===== src/rtl/hamming_decoder_pkg.sv =====
// hamming_decoder_pkg: shared Hamming(7,4) widths, parity positions and syndrome helper.
package hamming_decoder_pkg;
   localparam int CW_W = 7;
   localparam int DATA_W = 4;
   localparam int SYN_W = 3;
   localparam int P1 = 1;
   localparam int P2 = 2;
   localparam int P4 = 4;

   // Each syndrome bit is the parity over every position whose index contains that parity bit.
   function automatic logic [SYN_W-1:0] syndrome(input logic [CW_W:1] c);
      logic [SYN_W-1:0] s;
      s = '0;
      for (int i = 1; i <= CW_W; i++)
         s ^= {(i & P4) != 0, (i & P2) != 0, (i & P1) != 0} & {SYN_W{c[i]}};
      return s;
   endfunction
endpackage


===== src/rtl/hamming_decoder_if.sv =====
// hamming_decoder_if: codeword-in / data-out valid-ready channel of the decoder.
interface hamming_decoder_if;
   import hamming_decoder_pkg::*;
   logic in_valid;
   logic in_ready;
   logic [CW_W:1] in_codeword;
   logic out_valid;
   logic out_ready;
   logic [DATA_W-1:0] out_data;
   logic [SYN_W-1:0] out_syndrome;
   logic out_corrected;
   modport slave (
      input in_valid, in_codeword, out_ready,
      output in_ready, out_valid, out_data, out_syndrome, out_corrected
   );
   modport master (
      output in_valid, in_codeword, out_ready,
      input in_ready, out_valid, out_data, out_syndrome, out_corrected
   );
endinterface


===== src/rtl/hamming_syndrome_correct.sv =====
// hamming_syndrome_correct: combinational syndrome and single-bit correction of a 7-bit codeword.
module hamming_syndrome_correct
   import hamming_decoder_pkg::*;
(
   input  logic [CW_W:1]      cw,
   output logic [SYN_W-1:0]   syn,
   output logic [CW_W:1]      fixed
);
   assign syn = syndrome(cw);
   for (genvar g = 1; g <= CW_W; g++) begin : g_fix
      assign fixed[g] = cw[g] ^ (syn == SYN_W'(g));
   end
endmodule


===== src/rtl/hamming_decoder.sv =====
// hamming_decoder: two-stage Hamming(7,4) SEC decoder with valid/ready handshake and delivery counters.
module hamming_decoder
   import hamming_decoder_pkg::*;
(
   input  logic                 clock,
   input  logic                 reset_n,
   hamming_decoder_if.slave     bus,
   output logic [15:0]          word_count,
   output logic [7:0]           corr_count
);
   logic s1_valid;
   logic [CW_W:1] s1_cw;
   logic [SYN_W-1:0] s1_syn;
   logic [SYN_W-1:0] sc_syn;
   logic [CW_W:1] fixed;
   logic out_valid;
   logic [DATA_W-1:0] out_data;
   logic [SYN_W-1:0] out_syn;
   logic out_corr;
   logic s2_adv;
   logic in_fire;
   logic out_fire;

   assign s2_adv = s1_valid && (!out_valid || bus.out_ready);
   assign bus.in_ready = !s1_valid || s2_adv;
   assign in_fire = bus.in_valid && bus.in_ready;
   assign out_fire = out_valid && bus.out_ready;
   assign bus.out_valid = out_valid;
   assign bus.out_data = out_data;
   assign bus.out_syndrome = out_syn;
   assign bus.out_corrected = out_corr;

   hamming_syndrome_correct u_sc (
      .cw    (s1_cw),
      .syn   (sc_syn),
      .fixed (fixed)
   );

   always_ff @(posedge clock or negedge reset_n)
      if (!reset_n) begin
         s1_valid <= 1'b0;
         s1_cw <= '0;
         s1_syn <= '0;
      end else if (in_fire) begin
         s1_valid <= 1'b1;
         s1_cw <= bus.in_codeword;
         s1_syn <= syndrome(bus.in_codeword);
      end else if (s2_adv)
         s1_valid <= 1'b0;

   always_ff @(posedge clock or negedge reset_n)
      if (!reset_n) begin
         out_valid <= 1'b0;
         out_data <= '0;
         out_syn <= '0;
         out_corr <= 1'b0;
      end else if (s2_adv) begin
         out_valid <= 1'b1;
         out_data <= {fixed[7], fixed[6], fixed[5], fixed[3]};
         out_syn <= s1_syn;
         out_corr <= |sc_syn;
      end else if (bus.out_ready)
         out_valid <= 1'b0;

   always_ff @(posedge clock or negedge reset_n)
      if (!reset_n) begin
         word_count <= '0;
         corr_count <= '0;
      end else if (out_fire) begin
         word_count <= word_count + 16'd1;
         corr_count <= (out_corr && corr_count != 8'hFF) ? corr_count + 8'd1 : corr_count;
      end
endmodule


===== src/flat_wrapper.sv =====
// flat-port wrapper written by rule: the top's interface ports become plain ports
module hamming_decoder_flat import hamming_decoder_pkg::*;
  (clock, reset_n, word_count, corr_count, bus_in_valid, bus_in_codeword, bus_out_ready, bus_in_ready, bus_out_valid, bus_out_data, bus_out_syndrome, bus_out_corrected);
  hamming_decoder_if bus_i ();
  input  logic clock;
  input  logic reset_n;
  output logic [15:0] word_count;
  output logic [7:0] corr_count;
  input wire logic [$bits(bus_i.in_valid)-1:0] bus_in_valid;
  input wire logic [$bits(bus_i.in_codeword)-1:0] bus_in_codeword;
  input wire logic [$bits(bus_i.out_ready)-1:0] bus_out_ready;
  output wire logic [$bits(bus_i.in_ready)-1:0] bus_in_ready;
  output wire logic [$bits(bus_i.out_valid)-1:0] bus_out_valid;
  output wire logic [$bits(bus_i.out_data)-1:0] bus_out_data;
  output wire logic [$bits(bus_i.out_syndrome)-1:0] bus_out_syndrome;
  output wire logic [$bits(bus_i.out_corrected)-1:0] bus_out_corrected;
  assign bus_i.in_valid = bus_in_valid;
  assign bus_i.in_codeword = bus_in_codeword;
  assign bus_i.out_ready = bus_out_ready;
  assign bus_in_ready = bus_i.in_ready;
  assign bus_out_valid = bus_i.out_valid;
  assign bus_out_data = bus_i.out_data;
  assign bus_out_syndrome = bus_i.out_syndrome;
  assign bus_out_corrected = bus_i.out_corrected;
  hamming_decoder u_core (.clock(clock), .reset_n(reset_n), .bus(bus_i), .word_count(word_count), .corr_count(corr_count));
endmodule

===== config.mk =====
export PLATFORM = ihp-sg13g2
export DESIGN_NAME = hamming_decoder_flat
export DESIGN_NICKNAME = d
export VERILOG_FILES = /design/src/rtl/hamming_decoder_pkg.sv /design/src/rtl/hamming_decoder_if.sv /design/src/rtl/hamming_syndrome_correct.sv /design/src/rtl/hamming_decoder.sv /design/src/flat_wrapper.sv
export SDC_FILE = /design/constraint.sdc
export NUM_CORES = 1
export LEC_CHECK = 0
export BUFFER_PORTS_ARGS = -buffer_cell sg13g2_buf_2
export CAP_MARGIN = 40
export CORE_MARGIN = 20
export CORE_UTILIZATION = 45
export CTS_CLUSTER_SIZE = 5
export DETAILED_ROUTE_END_ITERATION = 8
export PLACE_DENSITY = 0.72
export SLEW_MARGIN = 25
export SYNTH_ARGS = -nofsm -noshare
export SYNTH_HDL_FRONTEND = slang
export SYNTH_SLANG_ARGS = --single-unit

===== constraint.sdc =====
create_clock -name clock -period 1.7 [get_ports clock]
set_clock_uncertainty 0.15 [all_clocks]
set_input_delay 0.085 -clock clock [delete_from_list [all_inputs] [get_ports clock]]
set_output_delay 0.085 -clock clock [all_outputs]
set_load 0.03 [all_outputs]

==> results of run 1 <==
## worst max-delay path by stage
stage / from / cells past startpoint / to / slack, ps
finish: bus_out_ready / 7 / u_core.s1_syn[0] / 310
CTS: bus_out_ready / 7 / u_core.word_count[15] / 330
detailed placement: u_core.bus.out_valid / 5 / u_core.word_count[15] / 360
global route: u_core.bus.out_valid / 5 / u_core.word_count[15] / 230
floorplan: u_core.bus.out_valid / 4 / u_core.s1_cw[5] / 210
global placement: u_core.bus.out_valid / 5 / u_core.word_count[15] / 420
## metrics by stage
stage	cells	worst slack (ps)
global route	242	229
CTS	242	330
floorplan	168	205
global placement	219	421
detailed placement	219	363
finish	242	315
## cell type report
class                      count  area, sq um
clock buffer                   9          131
inverter                       4         21.8
timing repair buffer          63          630
sequential                    44         2160
fill                         421         3380
clock inverter                 4         21.8
multi-input combinational    118         1430
## power groups by stage
stage	Sequential, mW	Combinational [mW]	Clock [mW]
after CTS	1.90	0.790	0.443
final	1.89	0.772	0.433
after global placement	1.91	0.762	0
after detailed placement	1.92	0.770	0
after floorplan	2.09	0.308	0
after global routing	1.92	0.839	0.484
## per-layer routing
metal / GRT usage [%] / routed length [um]
Metal5: 0 / 9
Metal4: 0 / 16
Metal3: 7.78 / 2630
Metal2: 13.1 / 3180
## sequential cells by signal, summed over array words and instances (netlist names)
signal and count:
u_core.s1_syn 3, u_core.bus.out_corrected 1, u_core.bus.out_syndrome 3, u_core.s1_valid 1
u_core.bus.out_valid 1, u_core.word_count 16, u_core.bus.out_data 4, u_core.corr_count 8
u_core.s1_cw 7
## kinds of logic after synthesis
| family | count (synthesis) | synth area share [%] |
|---|---|---|
| buffers and inverters | 6 | 1.00 |
| AND/OR/NAND/NOR | 52 | 13.1 |
| AO/OA/AOI/OAI | 10 | 2.61 |
| XOR/XNOR | 44 | 17.7 |
| multiplexers | 12 | 6.02 |
| flip-flops | 44 | 59.6 |
## repair_timing
item | CTS | global route
hold endpoints to repair | 16 | 0
setup endpoints to repair | 0 | 0
hold buffers | 10 | 0
## layout by cell type, fill, tap and decap left out
cell           Yosys  final
buf_2              0     45
dfrbpq_1          44     44
xnor2_1           32     32
nand2_1           16     16
mux2_1            12     12
xor2_1            12     12
dlygate4sd3_1      0     10
buf_4              0      9
inv_1              4      8
buf_1              2      8
o21ai_1            7      7
nand3_1            7      7
nor2_1             6      6
nor3_1             5      5
nand4_1            4      4
and3_1             4      4
nand2b_1           3      3
and4_1             2      2
a21oi_1            2      2
nand3b_1           1      1
a21o_1             1      1
or3_2              1      1
nor2_2             1      1
nor2b_1            1      1
and2_1             1      1
==> flow_metrics.tcl, run 1 <==
set metrics [dict create \
    status "finished, final reports clean" \
    placed_area_sq_um 4070 \
    dieWidth_um 130 \
    ir_drop_uv 5420 \
    first_iter_violations 58 \
    post-route-drc-count 0 \
    worstRegToRegCells 5 \
    p_comb_share_pct 24.9 \
    post-cts-setup-buffers 0 \
    cp_top_family "buffers and inverters" \
    hold_violations 0 \
    worstMarginPinSlew_ps 266 \
    netSwitchingPower_mw 0.820 \
    dieHeight_um 130 \
    fp-row-count 23 \
    p_clk_share_pct 14.0 \
    syn_area_per_cell_sq_um 21.5 \
    r2r-start "u_core.bus.out_valid" \
    crit_path_frequent_cell "nand2_1" \
    worstHoldStart "u_core.word_count[15]" \
    r2r_slack_ps 350 \
    layout-drive-gt1-share_pct 23.1 \
    ant_nets 0 \
    yosysTopAreaCellShare_pct 59.6 \
    yosysTopAreaCell "dfrbpq_1" \
    swShare_pct 26.5 \
    clkLatencyLatePin_ps 230 \
    power_mw 3.10 \
    slowest_delay_ps 370 \
    leakage_nw 236 \
    maxCapViolations 0 \
    worst_path_max_delay_cell "dlygate4sd3_1" \
    synthTopCellsByArea "dfrbpq_1, xnor2_1, mux2_1, xor2_1, nand2_1" \
    grt_pass1_vias 1426 \
    h-tree-depth 3 \
    p_int_mw 2.28 \
    syn_to_final_growth_pct 21.2 \
    worst-path-buf-inv 3 \
    numPortBuffers 44 \
    ys_seq_elements 44 \
    core_sq_um 7760 \
    cts-resized-gates 0 \
    setup_tns_ps 0 \
    post-route-period-util_pct 81.5 \
    yosysMostFrequentCell "dfrbpq_1" \
    cts_buffers 9 \
    synth_ff_type "dfrbpq_1" \
    dr_total_vias 1342 \
    num_tap_cells 0 \
    synth_seq_area_share_pct 59.6 \
    grt-ovfl-total 0 \
    grt_first_pass_wirelength_um 9240 \
    diodes 0 \
    cts_root_buffer "buf_4" \
    crit_arrival_ps 1340 \
    max_freq_mhz 722 \
    syn_inst 168 \
    post-route-cell-area_sq_um 4390 \
    worst_hold_slack_ps 133 \
    synth_nets 179 \
    worstPathRequired_ps 1650 \
    drv_fanout 0 \
    hold_path_depth 1 \
    dr.pass1.iters 4 \
    clkSinkCount 44 \
    die_area_sq_um 16800 \
    pin_count 45 \
    finalCriticalPeriod_ps 1390 \
    antenna_found_initial 0 \
    wl_per_cell_um 24.1 \
    track_usage_pct 5.05 \
    synth_cell_type_count 22 \
    setup_violations 0 \
    hpwl_um 4430 \
    rsz0062_at_grt "false" \
    utilization_pct 56.5 \
    crit_type "in -> reg" \
    clk_pin_slew_ps 40 \
    power.density_nw_per_um2 706 \
    maxSlewHeadroom_pct 89.4 \
    fin_nets 251 \
    cp_max_fo 8 \
    start_util_pct 46.6 \
    cp-end-kind "register" \
    netlist_area_sq_um 3620 \
    totalWireLength_um 5840 \
    r2r_end "u_core.word_count[15]" \
    yosys-top-cells-count "dfrbpq_1, xnor2_1, nand2_1" \
    hold_path_end "u_core.word_count[15]" \
    place.gp.congestion 0.551 \
    crit_chain "dlygate4sd3_1, buf_2, nand3b_1, nand2_1, buf_1, nand2_1, o21ai_1" \
    seqPwrFrac_pct 61.1 \
    hp-class "reg -> reg" \
    grt_max_degree 9 \
    start_kind "input port" \
    vias_per_cell 5.55 \
    tritoncts "built" \
    slew_violations 0 \
    synth-warning-count 1 \
    cts_buffer_depth 2 \
]
Note: power is estimated with default switching activity, not from simulation.
==> run 2, diff against run 1 <==
--- a/config.mk
+++ b/config.mk
@@ -5,6 +5,7 @@
 export SDC_FILE = /design/constraint.sdc
 export NUM_CORES = 1
 export LEC_CHECK = 0
+export ABC_AREA = 1
 export BUFFER_PORTS_ARGS = -buffer_cell sg13g2_buf_2
 export CAP_MARGIN = 40
 export CORE_MARGIN = 20
==> constraint.sdc (replaced) <==
create_clock -name clock -period 1.44 [get_ports clock]
set_clock_uncertainty 0.15 [all_clocks]
set_input_delay 0.072 -clock clock [delete_from_list [all_inputs] [get_ports clock]]
set_output_delay 0.072 -clock clock [all_outputs]
set_load 0.03 [all_outputs]
==> flow_metrics.tcl, run 2 <==
set metrics [dict create \
    dieWidth_um 129 \
    layout_common_cells "buf_2, dfrbpq_1, xnor2_1, buf_1, inv_1" \
    setup_tns_ps 0 \
    grt-ovfl-total 0 \
    worstMarginPinSlew_ps 238 \
    p_clk_share_pct 13.8 \
    synth_nets 188 \
    drv_fanout 0 \
    cts_buffer_depth 2 \
    clkSinkCount 44 \
    synth_cell_type_count 19 \
    dr.pass1.iters 4 \
    netSwitchingPower_mw 1.03 \
    ant_nets 0 \
    seqPwrFrac_pct 58.6 \
    place_worst_setup_slack_ps 13.0 \
    pin_count 45 \
    worstPathRequired_ps 1400 \
    clk_pin_slew_ps 40 \
    syn_to_final_growth_pct 27.5 \
    maxSlewHeadroom_pct 90.5 \
    num_tap_cells 0 \
    metal2Wirelength_um 3180 \
    yosys-top-cells-count "dfrbpq_1, xnor2_1, inv_1" \
    slew_violations 0 \
    core_sq_um 7340 \
    start_kind "register" \
    hold_violations 0 \
    cts_root_buffer "buf_4" \
    finalCriticalPeriod_ps 1420 \
    synth-warning-count 1 \
    syn_area_per_cell_sq_um 20.1 \
    layout_commonest_cell "buf_2" \
    track_usage_pct 5.23 \
    worst_hold_slack_ps 42.3 \
    diodes 0 \
    synth_seq_area_share_pct 60.6 \
    dieHeight_um 129 \
    hpwl_um 4590 \
    max_freq_mhz 705 \
    power_mw 3.79 \
    largest-register "u_core.word_count" \
    yosysTopAreaCell "dfrbpq_1" \
    fill_cells 382 \
    top_regs "u_core.word_count (16), u_core.corr_count (8), u_core.s1_cw (7)" \
    grt_pass1_vias 1482 \
    ys_seq_elements 44 \
    antenna_found_initial 0 \
    wl_metal4_um 68 \
    power.density_nw_per_um2 835 \
    layout-drive-gt1-share_pct 24.2 \
    swShare_pct 27.2 \
    cp_max_fo 4 \
    yosysMostFrequentCell "dfrbpq_1" \
    p_int_mw 2.76 \
    maxCapViolations 0 \
    netlist_area_sq_um 3560 \
    dr_wl_metal3_um 2800 \
    synthTopCellsByArea "dfrbpq_1, xnor2_1, mux2_1, xor2_1, inv_1" \
    h-tree-depth 3 \
    rsz0062_at_grt "true" \
    leakage_nw 202 \
    largest_reg_flops 16 \
    place.gp.congestion 0.525 \
    cts_buffers 9 \
    numPortBuffers 44 \
    totalWireLength_um 6050 \
    yosysTopAreaCellShare_pct 60.6 \
    cp-end-kind "register" \
    hp-class "in -> reg" \
    dr_total_vias 1441 \
    grt_max_degree 9 \
    start_util_pct 48.4 \
    crit_type "reg -> reg" \
    crit_arrival_ps 1380 \
    p_comb_share_pct 27.6 \
    post-route-drc-count 0 \
    tritoncts "built" \
    fp-row-count 22 \
    synth_ff_type "dfrbpq_1" \
    vias_per_cell 5.28 \
    fin_nets 279 \
    status "finished, final reports clean" \
    clkLatencyLatePin_ps 230 \
    wl_per_cell_um 22.2 \
    first_iter_violations 53 \
    post-route-period-util_pct 98.5 \
    ir_drop_uv 3930 \
    setup_violations 0 \
    post-place-cells 240 \
    fin_ws_ps 21.7 \
    layout.cells.non_filler 273 \
    grt_first_pass_wirelength_um 9350 \
    die_area_sq_um 16600 \
    syn_inst 177 \
]
## run 2: changes by cell type after synthesis, sizes merged, moves of 2 or more
| cell | previous run | this run |
|---|---|---|
| xnor2 | 32 | 26 |
| a21oi | 2 | 10 |
| nand2 | 16 | 14 |
| mux2 | 12 | 9 |
| nand2b | 3 | 0 |
| and4 | 2 | 0 |
| inv | 4 | 19 |
| xor2 | 12 | 9 |
| and3 | 4 | 0 |
| nand3 | 7 | 11 |
| nor2 | 7 | 9 |
| nor2b | 1 | 6 |
## run 2: cell families after synthesis
family | after synthesis | synth area share (%)
AO/OA/AOI/OAI | 20 | 5.25
AND/OR/NAND/NOR | 49 | 12.2
flip-flops | 44 | 60.6
XOR/XNOR | 35 | 14.3
buffers and inverters | 20 | 3.11
multiplexers | 9 | 4.59
## run 2: timing repair
item / 4_1_cts / 5_1_grt
hold endpoints to repair: 18 / 0
resized for setup: 0 / 2
setup buffers: 0 / 5
setup endpoints to repair: 0 / 8
hold buffers: 12 / 0
## run 2: power by group through the flow
stage	Sequential [mW]	Combinational, mW	Clock, mW
after floorplan	2.48	0.392	0
after global placement	2.24	0.996	0
after detailed placement	2.25	1.01	0
after CTS	2.23	1.04	0.543
after global routing	2.25	1.14	0.580
final	2.22	1.05	0.524
## run 2: worst max-delay path, stage by stage (launching register included)
cell	delay, ps
dfrbpq_2	190
nand2_2	60
nor2_2	70
nand4_1	130
nor3_2	100
nand4_1	190
nor3_2	160
nand3_1	140
xnor2_1	110
## run 2: path summary, 6_finish.rpt
| path | cells past startpoint | slack [ps] | to | from |
|---|---|---|---|---|
| min in group asynchronous | 3 | 360 | u_core.s1_cw[1] | reset_n |
| setup / recovery | 8 | 20 | u_core.word_count[14] | u_core.bus.out_valid |
| max in group asynchronous | 4 | 460 | u_core.corr_count[2] | reset_n |
| setup reg to reg | 8 | 20 | u_core.word_count[14] | u_core.bus.out_valid |
| hold / removal | 5 | 40 | u_core.s1_valid | bus_out_ready |
| hold reg to reg | 1 | 120 | u_core.word_count[15] | u_core.word_count[15] |
## run 2: layout make-up
type,count,area (sq um),share of cell area [%]
inverters,19,103,2.28
repair buffers,81,797,17.6
clock inverters,4,21.8,0.480
flip-flops and latches,44,2160,47.6
multi-input cells,113,1300,28.7
clock buffers,12,152,3.36
## run 2: per-stage QoR
stage | util [%] | area (sq um)
final | 61.8 | 4540
after global routing | 61.8 | 4540
after CTS | 61.1 | 4490
after detailed placement | 56.1 | 4120
after global placement | 56.1 | 4120
after floorplan | - | 3560
## run 2: layer usage
layer   vias up  global-route usage, %  share of wire, %
Metal5        -                      0                 0
Metal3       12                   8.46                46
Metal1      798                      -                 -
Metal4        0                      0               1.1
Metal2      631                   13.0                53
==> run 3, diff against run 2 <==
--- a/config.mk
+++ b/config.mk
@@ -8,11 +8,13 @@
 export ABC_AREA = 1
 export BUFFER_PORTS_ARGS = -buffer_cell sg13g2_buf_2
 export CAP_MARGIN = 40
+export CELL_PAD_IN_SITES_DETAIL_PLACEMENT = 0
+export CELL_PAD_IN_SITES_GLOBAL_PLACEMENT = 1
 export CORE_MARGIN = 20
-export CORE_UTILIZATION = 45
+export CORE_UTILIZATION = 44
 export CTS_CLUSTER_SIZE = 5
 export DETAILED_ROUTE_END_ITERATION = 8
-export PLACE_DENSITY = 0.72
+export PLACE_DENSITY = 0.84
 export SLEW_MARGIN = 25
 export SYNTH_ARGS = -nofsm -noshare
 export SYNTH_HDL_FRONTEND = slang
==> flow_metrics.tcl, run 3 (synthesis results as in run 2) <==
set metrics [dict create \
    setup_tns_ps 0 \
    worst_hold_slack_ps 31.9 \
    dieHeight_um 130 \
    status "finished, final reports clean" \
    ir_drop_uv 6580 \
    hold_violations 0 \
    max_freq_mhz 737 \
    dr.pass1.iters 4 \
    grt-ovfl-total 0 \
    wl_metal4_um 45 \
    hp-class "in -> reg" \
    track_usage_pct 4.90 \
    totalWireLength_um 5730 \
    setup_violations 0 \
    place.gp.congestion 0.531 \
    crit_arrival_ps 1320 \
    clkLatencyLatePin_ps 230 \
    crit_type "reg -> reg" \
    leakage_nw 232 \
    rsz0062_at_grt "true" \
    cts_buffer_depth 2 \
    dieWidth_um 130 \
    setup.worst_path.start "u_core.word_count[1]" \
    start_kind "register" \
    placed_area_sq_um 4100 \
    post-route-period-util_pct 94.2 \
    post-route-drc-count 0 \
    start_util_pct 45.6 \
    vias_per_cell 5.18 \
    ant_nets 0 \
    dr_wl_metal3_um 2530 \
    cp_max_fo 3 \
    h-tree-depth 3 \
    grt_first_pass_wirelength_um 9150 \
    power_mw 3.74 \
    layout-drive-gt1-share_pct 23.6 \
    r2r-start "u_core.word_count[1]" \
    grt_max_degree 9 \
    top_layer_used "Metal4" \
    first_iter_violations 60 \
    hpwl_um 4400 \
    slew_violations 0 \
    layout_common_cells "buf_2, dfrbpq_1, xnor2_1, inv_1, buf_1" \
    numPortBuffers 44 \
    grt_pass1_vias 1449 \
    r2r_end "u_core.word_count[14]" \
    power.density_nw_per_um2 840 \
    fp-row-count 23 \
    antenna_found_initial 0 \
    hold_path_end "u_core.word_count[2]" \
    tritoncts "built" \
    finalCriticalPeriod_ps 1360 \
    clkSinkCount 44 \
    core_sq_um 7800 \
    clk_pin_slew_ps 40 \
    hold_path_depth 5 \
    largest-register "u_core.word_count" \
    top_regs "u_core.word_count (16), u_core.corr_count (8), u_core.s1_cw (7)" \
    worstMarginPinSlew_ps 204 \
    r2r_slack_ps 80 \
    layout_commonest_cell "buf_2" \
    cp-end-kind "register" \
    fin_nets 276 \
    worstHoldStart "bus_out_ready" \
    diodes 0 \
    cts_root_buffer "buf_4" \
    maxCapViolations 0 \
    post-route-cell-area_sq_um 4450 \
    worstRegToRegCells 8 \
    largest_reg_flops 16 \
    num_tap_cells 0 \
    metal2Wirelength_um 3150 \
    worstPathRequired_ps 1400 \
    wl_per_cell_um 21.5 \
    drv_fanout 0 \
    maxSlewHeadroom_pct 91.8 \
    cts_buffers 9 \
    syn_to_final_growth_pct 25.0 \
    pin_count 45 \
    die_area_sq_um 16900 \
    dr_total_vias 1382 \
]
[run 3: per-layer routing]
layer,up-vias,global-route usage (%)
Metal1,793,-
Metal4,0,0
Metal5,-,0
Metal3,9,7.73
Metal2,580,12.5
[run 3: per-stage QoR]
step,setup slack [ps],std cells,utilization (%)
3_3_place_gp,77.0,239,52.5
4_1_cts,41.1,262,56.5
6_report,84.0,267,57.0
2_1_floorplan,-253,177,-
5_1_grt,-69.1,267,57.0
3_5_place_dp,50.6,239,52.5
[run 3: critical path: stages (launching register included)]
cell	delay (ps)
dfrbpq_2	200
nand2_2	50
nor2_2	60
nand4_1	140
nor3_2	110
nand4_1	150
nor3_2	130
nand3_1	140
xnor2_1	110
[run 3: worst max-delay path by stage]
| stage | end | slack, ps | depth (start not counted) |
|---|---|---|---|
| after CTS | u_core.word_count[13] | 40 | 9 |
| after global placement | u_core.word_count[13] | 80 | 9 |
| after global routing | u_core.word_count[14] | -70 | 8 |
| after floorplan | u_core.word_count[14] | -250 | 8 |
| after detailed placement | u_core.word_count[13] | 50 | 9 |
| final | u_core.word_count[14] | 80 | 8 |
[run 3: report_power, final]
part	switching [mW]	internal [mW]	total, mW
sequential	0.140	2.07	2.21
combinational	0.608	0.424	1.03
clock	0.256	0.238	0.494
total	1.00	2.73	3.74
[run 3: final cells by class]
type / instances / area (sq um)
Clock buffer: 9 / 131
Clock inverter: 4 / 21.8
Fill cell: 436 / 3350
Inverter: 19 / 103
Multi-Input combinational cell: 113 / 1290
Sequential cell: 44 / 2160
Timing Repair Buffer: 78 / 740
[run 3: repair_timing]
item,4_1_cts,5_1_grt
hold buffers,10,0
setup buffers,0,5
gates resized for setup,0,1
endpoints found under the hold margin,13,0
endpoints found under the setup margin,0,5
